===== src/rtl/period_generator.sv =====
// Phase-accumulator clock synthesizer: builds a 50%-duty clk_out of a requested period (ps) from clk.
// Optional deferred (glitch-free) reload is enabled by defining PERIOD_GENERATOR_GLITCHFREE_EN.
module period_generator #(
    parameter int unsigned CLK_PERIOD_1000 = 10000,  // system clock period in ps, must be > 0
    parameter int unsigned LOCK_CYCLES     = 4       // 1..255
) (
    input  logic        clk,
    input  logic        reset,
    input  logic [31:0] period_1000,
    input  logic        load,
    output logic        clk_out,
    output logic        locked,
    output logic        invalid,
    output logic [31:0] active_period_1000
);

    localparam logic [32:0] INC         = 33'(CLK_PERIOD_1000) << 1;
    localparam logic [7:0]  LOCK_TARGET = 8'(LOCK_CYCLES);

    typedef enum logic [1:0] {StIdle, StRun, StLocked, StInvalid} state_e;

    state_e      state_q;
    logic [32:0] acc_q;
    logic [7:0]  lock_cnt_q;

    logic [32:0] sum;
    logic [32:0] period_ext;
    logic        wrap;
    logic        load_valid;
    logic        running;
    logic        do_start;
    logic [31:0] start_period;
    logic        start_valid;

`ifdef PERIOD_GENERATOR_GLITCHFREE_EN
    logic        pending_q;
    logic [31:0] pending_period_q;
    logic        pend_set;
    logic        pend_clr;
`endif

    always_comb begin
        sum          = acc_q + INC;
        period_ext   = {1'b0, active_period_1000};
        wrap         = (sum >= period_ext);
        load_valid   = ({1'b0, period_1000} >= INC);
        running      = (state_q == StRun) || (state_q == StLocked);
        do_start     = load;
        start_period = period_1000;
        start_valid  = load_valid;
`ifdef PERIOD_GENERATOR_GLITCHFREE_EN
        pend_set = 1'b0;
        pend_clr = 1'b0;
        // A valid reload during a high phase waits for the next falling edge.
        if (load && load_valid && running && clk_out) begin
            if (wrap) begin
                pend_clr = 1'b1;
            end else begin
                do_start = 1'b0;
                pend_set = 1'b1;
            end
        end else if (load) begin
            pend_clr = 1'b1;
        end else if (pending_q && running && clk_out && wrap) begin
            do_start     = 1'b1;
            start_period = pending_period_q;
            start_valid  = 1'b1;
            pend_clr     = 1'b1;
        end
`endif
    end

    always_ff @(posedge clk) begin
        if (reset) begin
            state_q            <= StIdle;
            acc_q              <= '0;
            lock_cnt_q         <= '0;
            clk_out            <= 1'b0;
            locked             <= 1'b0;
            invalid            <= 1'b0;
            active_period_1000 <= '0;
        end else if (do_start) begin
            acc_q              <= '0;
            lock_cnt_q         <= '0;
            clk_out            <= 1'b0;
            locked             <= 1'b0;
            invalid            <= ~start_valid;
            active_period_1000 <= start_valid ? start_period : 32'd0;
            state_q            <= start_valid ? StRun : StInvalid;
        end else if (running) begin
            if (wrap) begin
                acc_q   <= sum - period_ext;
                clk_out <= ~clk_out;
                // Count rising edges only while still acquiring lock.
                if (!clk_out && state_q == StRun) begin
                    if (lock_cnt_q != 8'hFF) begin
                        lock_cnt_q <= lock_cnt_q + 8'd1;
                    end
                    if (lock_cnt_q + 8'd1 == LOCK_TARGET) begin
                        state_q <= StLocked;
                        locked  <= 1'b1;
                    end
                end
            end else begin
                acc_q <= sum;
            end
        end
    end

`ifdef PERIOD_GENERATOR_GLITCHFREE_EN
    always_ff @(posedge clk) begin
        if (reset) begin
            pending_q        <= 1'b0;
            pending_period_q <= '0;
        end else if (pend_set) begin
            pending_q        <= 1'b1;
            pending_period_q <= period_1000;
        end else if (pend_clr) begin
            pending_q <= 1'b0;
        end
    end
`endif

endmodule


===== config.mk =====
export PLATFORM = asap7
export DESIGN_NAME = period_generator
export DESIGN_NICKNAME = d
export VERILOG_FILES = /design/src/rtl/period_generator.sv
export SDC_FILE = /design/constraint.sdc
export NUM_CORES = 1
export LEC_CHECK = 0
export BUFFER_PORTS_ARGS = -buffer_cell BUFx2_ASAP7_75t_R
export CAP_MARGIN = 20
export CELL_PAD_IN_SITES_DETAIL_PLACEMENT = 1
export CELL_PAD_IN_SITES_GLOBAL_PLACEMENT = 1
export CORE_MARGIN = 1
export CORE_UTILIZATION = 40
export CORNER = BC
export DETAILED_ROUTE_END_ITERATION = 10
export PLACE_DENSITY = 0.76
export SYNTH_ARGS = -nofsm -noshare
export SYNTH_HDL_FRONTEND = slang
export SYNTH_SLANG_ARGS = --single-unit

===== constraint.sdc =====
# times in ps, capacitances in fF
create_clock -name clk -period 850 [get_ports clk]
set_clock_uncertainty 5 [all_clocks]
set_input_delay 170 -clock clk [delete_from_list [all_inputs] [get_ports clk]]
set_output_delay 170 -clock clk [all_outputs]
set_load 0.5 [all_outputs]

==> results.sh, run 1 <==
export IMPL_layout_drive_gt1_share=0.375
export IMPL_synth_area_top_cells="DFFHQNx1 (19%), XNOR2x2 (6.9%), AO21x1 (6.3%)"
export IMPL_nets=1044
export IMPL_fp_row_count=63
export IMPL_worst_slew_pin_slew_ps=204
export IMPL_grt_overflow=0
export IMPL_finalNonFillerCells=1139
export IMPL_viasPerCell=8.52
export IMPL_status="completed"
export IMPL_synth_avg_cell_area_um2=0.119
export IMPL_wl_per_cell_um=2.66
export IMPL_core_area_um2=291
export IMPL_required_ps=894
export IMPL_netlist_area_leader_share=0.192
export IMPL_min_period_ps=613
export IMPL_path_class="flop to flop"
export IMPL_cts_tree="done"
export IMPL_dr_pass1_iters=4
export IMPL_grt_max_degree=39
export IMPL_n_antenna_cell=0
export IMPL_setup_viol=0
export IMPL_seq_area_frac_synth=0.192
export IMPL_grt_pass1_wl_mm=4.64
export IMPL_clk_pin_slew_ps=21
export IMPL_clkLatencyLatePin_ps=51
export IMPL_crit_fanout=37
export IMPL_drtIter0Drc=256
export IMPL_async_flop_share=0
export IMPL_leakagePower_nw=81.5
export IMPL_gp_congestion=0.609
export IMPL_hp_class="flop to flop"
export IMPL_ys_warn_count=1
export IMPL_start_util=0.406
export IMPL_place_inst=1123
export IMPL_post_cts_setup_buffer_count=0
export IMPL_worstSetupStartpointType="flop"
export IMPL_antenna_left=0
export IMPL_cp_arrival_ps=657
export IMPL_cts_sinks=78
export IMPL_fin_crit_sh=0.721
export IMPL_drv_slew=0
export IMPL_ctsHoldBuffers=0
export IMPL_clockRootBuffer="BUFx4"
export IMPL_max_slew_margin=0.363
export IMPL_critPathSlowestCell="NOR2x2"
export IMPL_critical_path_buf_inv_count=0
export IMPL_cp_end_kind="flop"
export IMPL_synth_cells=993
export IMPL_dieArea_um2=368
export IMPL_ir_drop_uv=1190
export IMPL_synth_cell_types=48
export IMPL_cts_buffers=9
export IMPL_tns_ps=0
export IMPL_drc=0
export IMPL_finalHoldViolations=0
export IMPL_io_pins=70
export IMPL_h_tree_depth=3
export IMPL_syn_nets=1029
export IMPL_yosysTopAreaCell="DFFHQNx1"
export IMPL_die_y_um=19.2
export IMPL_grt_pass1_vias=8840
export IMPL_hpwl_mm=2.31
export IMPL_num_vias=9708
export IMPL_synth_seq_cells=78
export IMPL_synth_ff_type="DFFHQNx1"
export IMPL_cp_top_family="simple AND/OR/NAND/NOR gates"
export IMPL_cts_resized=0
export IMPL_syn_area_um2=118
export IMPL_wirelength_mm=3.03
export IMPL_die_w_um=19.2
export IMPL_path_cells="OR4x2 > NAND2x1 > AO21x1 > AOI22x1 > XNOR2x2 > AO221x1 > AOI211x1 > NOR2x2 > OR5x1 > OA211x2"
export IMPL_area_growth_syn_to_layout_pct=4.34
export IMPL_place_port_buffers=69
export IMPL_p_per_area_nw_per_um2=3860
export IMPL_clock_fmax_mhz=1630
export IMPL_final_util=0.423
export IMPL_cp_slowest_stage_delay_ps=86
export IMPL_cts_buffer_depth=2
export IMPL_grt_use_total=0.0982
export IMPL_rsz0062_at_grt="no"
export IMPL_max_cap_violations=0
## state kept, by name, indices dropped and copies added, names as in the netlist
register / cells
acc_q: 33
active_period_1000: 32
clk_out: 1
invalid: 1
lock_cnt_q: 8
locked: 1
state_q: 2
## logic make-up after synthesis
| logic type | after synthesis | share of synthesized area |
|---|---|---|
| xor gates and xnor gates | 68 | 0.0928 |
| AOI/OAI and AO/OA | 341 | 0.351 |
| and+or+nand+nor | 339 | 0.271 |
| adders and majority gates | 10 | 0.0117 |
| buffers and inverters | 157 | 0.0812 |
| DFF | 78 | 0.192 |
## metrics by stage
step	worst slack, ps	hold slack, ps	cell area (µm²)	power [mW]
after global routing	228	32.9	123	0.489
after floorplan	465	29.6	118	0.358
after detailed placement	256	31.0	121	0.380
after CTS	255	31.4	123	0.475
final	237	31.5	123	0.476
after global placement	260	30.5	121	0.379
## per-layer routing
layer / wire length, µm / up-vias / global-route usage
M1: - / 3660 / -
M2: 1210 / 5488 / 0.228
M3: 1570 / 505 / 0.213
M4: 213 / 55 / 0.0158
M5: 48 / 0 / 0.0159
M6: 0 / 0 / 0
M7: 0 / - / 0
## final cells by class
class,count,area (µm²)
multi-input cells,758,85.8
inverters,91,3.98
clock buffers,11,1.27
well taps,126,3.67
flip-flops and latches,78,22.7
clock inverters,5,0.685
repair buffers,70,5.12
fillers,1891,168
## worst register-to-register path, stage by stage (launching register included)
cell	delay (ps)
DFFHQNx1	68
OR4x2	78
NAND2x1	63
AO21x1	44
AOI22x1	42
XNOR2x2	30
AO221x1	31
AOI211x1	71
NOR2x2	91
OR5x1	64
OA211x2	27
## report_power, final
part	internal, mW	switching (mW)
Clock	0.0406	0.0591
Sequential	0.147	0.0171
Combinational	0.106	0.106
Total	0.293	0.183
## layout by cell type (no fill, tap or decap), drive strengths merged, types with 7 or more instances in the layout
cell,instances
INV,95
AO21,86
BUF,81
DFFHQN,78
NAND2,58
OA21,56
XNOR2,55
AND2,54
OR3,52
OA211,52
AND3,45
NOR2,36
AO32,28
OR4,27
OR2,21
AOI21,20
OAI21,20
AOI211,18
AND4,16
XOR2,13
AO211,13
OR5,11
AO221,10
AO22,9
MAJ,9
AND5,7
AOI221,7
## path summary, 6_finish.rpt
check / start / endpoint / cells after the start / slack [ps]
worst max-delay path: acc_q[5] / acc_q[13] / 10 / 237
worst min-delay path: locked / locked / 1 / 32
worst max register to register: acc_q[5] / acc_q[13] / 10 / 237
worst min register to register: locked / locked / 1 / 32
## cells in the mapped netlist, types with 9 or more instances
master    count
XNOR2x2      51
OR4x1        26
AO22x1        9
DFFHQNx1     78
MAJx2         9
NAND2x1      57
OR5x1        11
AO32x1       28
AO21x1       85
AND2x2       54
AOI21x1      20
OA211x2      52
OR2x2        21
INVx1        91
AO211x2      13
AOI211x1     18
XOR2x2       13
BUFx2        51
OA21x2       56
AO221x1      10
AND3x1       41
OAI21x1      20
AND4x1       16
OR3x1        52
NOR2x1       35
No activity file was read; power rests on OpenSTA's default activity.
==> run 2, diff against run 1 <==
==> constraint.sdc (replaced) <==
# times in ps, capacitances in fF
create_clock -name clk -period 570 [get_ports clk]
set_clock_uncertainty 5 [all_clocks]
set_input_delay 114 -clock clk [delete_from_list [all_inputs] [get_ports clk]]
set_output_delay 114 -clock clk [all_outputs]
set_load 0.5 [all_outputs]
==> run 2 against run 1 <==
Power increased by 61%. Final area increased by 1.2%. Register-to-register slack got worse by 180 ps.
==> results.sh, run 2 (same netlist as run 1, synthesis figures left out) <==
export IMPL_path_class="flop to flop"
export IMPL_hp_class="flop to flop"
export IMPL_path_cells="OR4x2 > NAND2x1 > AO21x1 > AOI22x1 > XNOR2x2 > AO221x1 > INVx1 > AO211x2 > NOR2x2 > OR5x1 > OA211x2"
export IMPL_grt_max_degree=39
export IMPL_mostFrequentLayoutCells="INVx1 (91), AO21x1 (85), DFFHQNx1 (78)"
export IMPL_leakagePower_nw=83.0
export IMPL_crit_start="acc_q[5]"
export IMPL_grt_pass1_wl_mm=4.84
export IMPL_top_usage_layer="M2"
export IMPL_grt_overflow=0
export IMPL_status="completed"
export IMPL_r2r_start="acc_q[5]"
export IMPL_p_switching_mw=0.275
export IMPL_max_slew_margin=0.498
export IMPL_cp_end_kind="flop"
export IMPL_die_y_um=19.2
export IMPL_die_w_um=19.2
export IMPL_wl_per_cell_um=2.75
export IMPL_layout_drive_gt1_share=0.378
export IMPL_fin_crit_sh=0.893
export IMPL_largest_register_ffs=33
export IMPL_dieArea_um2=368
export IMPL_cts_tree="done"
export IMPL_path_depth=11
export IMPL_cts_buffer_depth=2
export IMPL_power_internal_mw=0.492
export IMPL_cts_buffers=9
export IMPL_antenna_left=0
export IMPL_ir_drop_uv=2090
export IMPL_nFillCells=1913
export IMPL_viasPerCell=8.55
export IMPL_required_ps=615
export IMPL_grt_use_m2=0.245
export IMPL_pwr_share_clk=0.267
export IMPL_drtIter0Drc=270
export IMPL_rsz0062_at_grt="no"
export IMPL_num_vias=9779
export IMPL_n_antenna_cell=0
export IMPL_clockRootBuffer="BUFx4"
export IMPL_min_period_ps=509
export IMPL_p_per_area_nw_per_um2=6140
export IMPL_ctsHoldBuffers=0
export IMPL_crit_fanout=37
export IMPL_fp_row_count=63
export IMPL_post_cts_setup_buffer_count=0
export IMPL_setup_viol=0
export IMPL_area_growth_syn_to_layout_pct=5.61
export IMPL_finalNonFillerCells=1144
export IMPL_clock_fmax_mhz=1960
export IMPL_final_common_cell="INVx1"
export IMPL_wirelength_mm=3.15
export IMPL_regMostFlops="acc_q"
export IMPL_grt_use_total=0.103
export IMPL_tns_ps=0
export IMPL_nets=1049
export IMPL_worst_slew_pin_slew_ps=161
export IMPL_finalHoldViolations=0
export IMPL_dr_pass1_iters=4
export IMPL_start_util=0.406
export IMPL_p_comb_frac=0.416
export IMPL_grt_pass1_vias=8923
export IMPL_cp_arrival_ps=554
export IMPL_drc=0
export IMPL_cts_resized=0
export IMPL_cp_slowest_stage_delay_ps=69
export IMPL_critical_path_buf_inv_count=1
export IMPL_reg2reg_depth=11
export IMPL_max_cap_violations=0
export IMPL_place_port_buffers=69
export IMPL_gp_congestion=0.602
export IMPL_reg2reg_slack_ps=61
export IMPL_grt_m4_usage=0.0164
export IMPL_core_area_um2=291
export IMPL_grt_use_m3=0.218
export IMPL_holdPathStages=1
export IMPL_reg_largest_list="acc_q: 33 flops, active_period_1000: 32 flops, lock_cnt_q: 8 flops"
export IMPL_cp_top_family="simple AND/OR/NAND/NOR gates"
export IMPL_hold_start="invalid"
export IMPL_worstSetupStartpointType="flop"
export IMPL_clk_pin_slew_ps=20
export IMPL_drv_slew=0
export IMPL_io_pins=70
export IMPL_critPathSlowestCell="DFFHQNx1"
export IMPL_seq_power_share=0.317
export IMPL_clkLatencyLatePin_ps=51
export IMPL_h_tree_depth=3
export IMPL_switching_share=0.358
export IMPL_place_inst=1128
export IMPL_hpwl_mm=2.39
export IMPL_cts_sinks=78
-- run 2: changes by cell type in the layout (fill, tap and decap cells not counted), sizes merged --
cell	previous run	this run
INV	95	91
BUF	81	89
CKINVDC	1	2
-- run 2: final timing paths --
kind,to
setup / recovery,acc_q[13]
hold / removal,invalid
setup reg to reg,acc_q[13]
hold reg to reg,invalid
-- run 2: metal layers --
metal	up-vias	share of wire	wire length, µm
M1	3667	-	-
M2	5556	0.41	1290
M4	54	0.072	228
M5	0	0.019	59
M7	-	0	0
M6	0	0	0
M3	502	0.50	1570
-- run 2: per-stage QoR --
step	util	cell area (µm²)	power, mW	hold slack (ps)	setup WS [ps]
6_report	0.429	125	0.767	31.1	60.9
2_1_floorplan	-	118	0.533	29.6	185
3_3_place_gp	0.418	122	0.566	30.6	76.4
5_1_grt	0.429	125	0.788	33.4	45.6
4_1_cts	0.429	125	0.767	31.2	69.5
3_5_place_dp	0.418	122	0.567	31.1	65.8
-- run 2: power by group through the flow --
| stage | clock (mW) | sequential (mW) | combinational (mW) |
|---|---|---|---|
| final | 0.204 | 0.243 | 0.319 |
| after global routing | 0.213 | 0.244 | 0.331 |
| after CTS | 0.206 | 0.243 | 0.318 |
| after detailed placement | 0 | 0.251 | 0.317 |
| after global placement | 0 | 0.251 | 0.315 |
| after floorplan | 0 | 0.236 | 0.298 |
-- run 2: final cells by class --
| cell class | count | area [µm²] | area share |
|---|---|---|---|
| sequential | 78 | 22.7 | 0.182 |
| tap | 126 | 3.67 | 0.0294 |
| multi-input combinational | 758 | 85.8 | 0.688 |
| clock inverter | 2 | 0.642 | 0.00514 |
| inverter | 91 | 3.98 | 0.0319 |
| timing repair buffer | 75 | 5.55 | 0.0445 |
| clock buffer | 14 | 2.38 | 0.0190 |
==> run 3, diff against run 2 <==
==> constraint.sdc (replaced) <==
# times in ps, capacitances in fF
create_clock -name clk -period 470 [get_ports clk]
set_clock_uncertainty 5 [all_clocks]
set_input_delay 94 -clock clk [delete_from_list [all_inputs] [get_ports clk]]
set_output_delay 94 -clock clk [all_outputs]
set_load 0.5 [all_outputs]
==> run 3 against run 2 <==
Sequential power rose by 19%. Critical path depth rose by 1. Via count fell by 0.56%. Clock power rose by 26%. Clock-buffer cell count fell by 2. First-iteration DRC count fell by 10%. Global-route usage fell by 0.20 points. Flip-flop and latch count did not move. Sequential share of layout area fell by 0.31 points.
==> results.sh, run 3 (same netlist as run 1, synthesis figures left out) <==
export IMPL_status="completed"
export IMPL_setup_viol=0
export IMPL_hold_start="invalid"
export IMPL_worst_slew_pin_slew_ps=158
export IMPL_clockRootBuffer="BUFx4"
export IMPL_regMostFlops="acc_q"
export IMPL_required_ps=519
export IMPL_gp_congestion=0.601
export IMPL_clkLatencyLatePin_ps=52
export IMPL_cts_sinks=78
export IMPL_seq_area_um2=22.7
export IMPL_io_pins=70
export IMPL_nets=1068
export IMPL_final_common_cell="INVx1"
export IMPL_viasPerCell=8.36
export IMPL_leakagePower_nw=85.8
export IMPL_wl_per_cell_um=2.67
export IMPL_dieArea_um2=368
export IMPL_min_period_ps=454
export IMPL_p_total_mw=0.945
export IMPL_ir_drop_uv=2480
export IMPL_cp_end_kind="flop"
export IMPL_drc=0
export IMPL_tns_ps=0
export IMPL_clk_pin_slew_ps=23
export IMPL_cts_resized=0
export IMPL_multiInputGateArea_um2=85.8
export IMPL_path_class="flop to flop"
export IMPL_finalHoldViolations=0
export IMPL_hpwl_mm=2.40
export IMPL_crit_start="acc_q[8]"
export IMPL_h_tree_depth=3
export IMPL_grt_pass1_wl_mm=4.72
export IMPL_n_antenna_cell=0
export IMPL_num_vias=9724
export IMPL_p_per_area_nw_per_um2=7440
export IMPL_drv_slew=0
export IMPL_hp_class="flop to flop"
export IMPL_reg_largest_list="acc_q: 33 flops, active_period_1000: 32 flops, lock_cnt_q: 8 flops"
export IMPL_dr_pass1_iters=4
export IMPL_rsz0062_at_grt="no"
export IMPL_cp_slowest_stage_delay_ps=50
export IMPL_r2r_start="acc_q[8]"
export IMPL_grt_pass1_vias=8991
export IMPL_cp_arrival_ps=502
export IMPL_die_y_um=19.2
export IMPL_post_cts_setup_buffer_count=0
export IMPL_cts_tree="done"
export IMPL_die_w_um=19.2
export IMPL_core_area_um2=291
export IMPL_fp_row_count=63
export IMPL_max_slew_margin=0.507
export IMPL_critPathSlowestCell="DFFHQNx1"
export IMPL_crit_fanout=17
export IMPL_start_util=0.406
export IMPL_area_growth_syn_to_layout_pct=7.41
export IMPL_place_port_buffers=69
export IMPL_clock_fmax_mhz=2200
export IMPL_worst_hold_slack_ps=32.1
export IMPL_fin_crit_sh=0.965
export IMPL_max_cap_violations=0
export IMPL_worstSetupStartpointType="flop"
export IMPL_path_cells="OR4x2 > AO21x2 > AOI211x1 > XNOR2x2 > AO32x1 > OA21x2 > AO21x1 > AO211x2 > NOR2x2 > BUFx6f > OR5x1 > OA211x2"
export IMPL_mostFrequentLayoutCells="INVx1 (91), AO21x1 (85), DFFHQNx1 (78)"
export IMPL_cts_buffer_depth=2
export IMPL_cts_buffers=9
export IMPL_wirelength_mm=3.10
export IMPL_largest_register_ffs=33
export IMPL_ctsHoldBuffers=0
export IMPL_layout_drive_gt1_share=0.390
export IMPL_grt_overflow=0
export IMPL_grt_use_total=0.101
export IMPL_antenna_left=0
export IMPL_grt_max_degree=39
export IMPL_nFillCells=1911
export IMPL_drtIter0Drc=243
run 3: changes by cell type in the layout (fill, tap and decap cells not counted), sizes merged:
cell / delta
BUF: +17
CKINVDC: +1
INV: +1
run 3: area by class of cell:
class                           count  area share
Tap cell                          126      0.0289
Sequential cell                    78       0.179
Timing Repair Buffer               94      0.0578
Clock buffer                       12      0.0176
Clock inverter                      4     0.00896
Inverter                           91      0.0314
Multi-Input combinational cell    758       0.676
run 3: metrics by stage:
stage / std cells / worst slack (ps) / instance area [µm²] / util
finish: 1163 / 16.4 / 127 / 0.436
global route: 1163 / 6.64 / 127 / 0.436
floorplan: 993 / 85.1 / 118 / -
detailed placement: 1147 / 17.5 / 124 / 0.424
global placement: 1147 / 22.8 / 124 / 0.424
CTS: 1163 / 24.2 / 127 / 0.436
run 3: final timing paths:
kind | cells after the start | slack [ps] | to
setup / recovery | 12 | 16 | acc_q[13]
hold / removal | 1 | 32 | invalid
setup reg to reg | 12 | 16 | acc_q[13]
hold reg to reg | 1 | 32 | invalid
run 3: power by group:
part / switching (mW) / leakage (nW) / internal [mW] / total, mW
Combinational: 0.202 / 70.6 / 0.198 / 0.399
Sequential: 0.0228 / 12.7 / 0.265 / 0.288
Clock: 0.118 / 2.49 / 0.140 / 0.258
run 3: routing by layer:
layer	wire length, µm	part of all wire	track usage	vias up
M2	1200	0.39	0.231	5439
M4	250	0.081	0.0200	65
M6	0	0	0	0
M1	-	-	-	3706
M7	0	0	0	-
M3	1590	0.51	0.217	514
M5	67	0.022	0.0207	0
run 3: worst max-delay path: cells and delay by family (launching register included):
family / cells / cell delay, ps
xor gates and xnor gates: 1 / 36
buffers and inverters: 1 / 27
AOI/OAI and AO/OA: 7 / 210
and+or+nand+nor: 3 / 113
DFF: 1 / 50
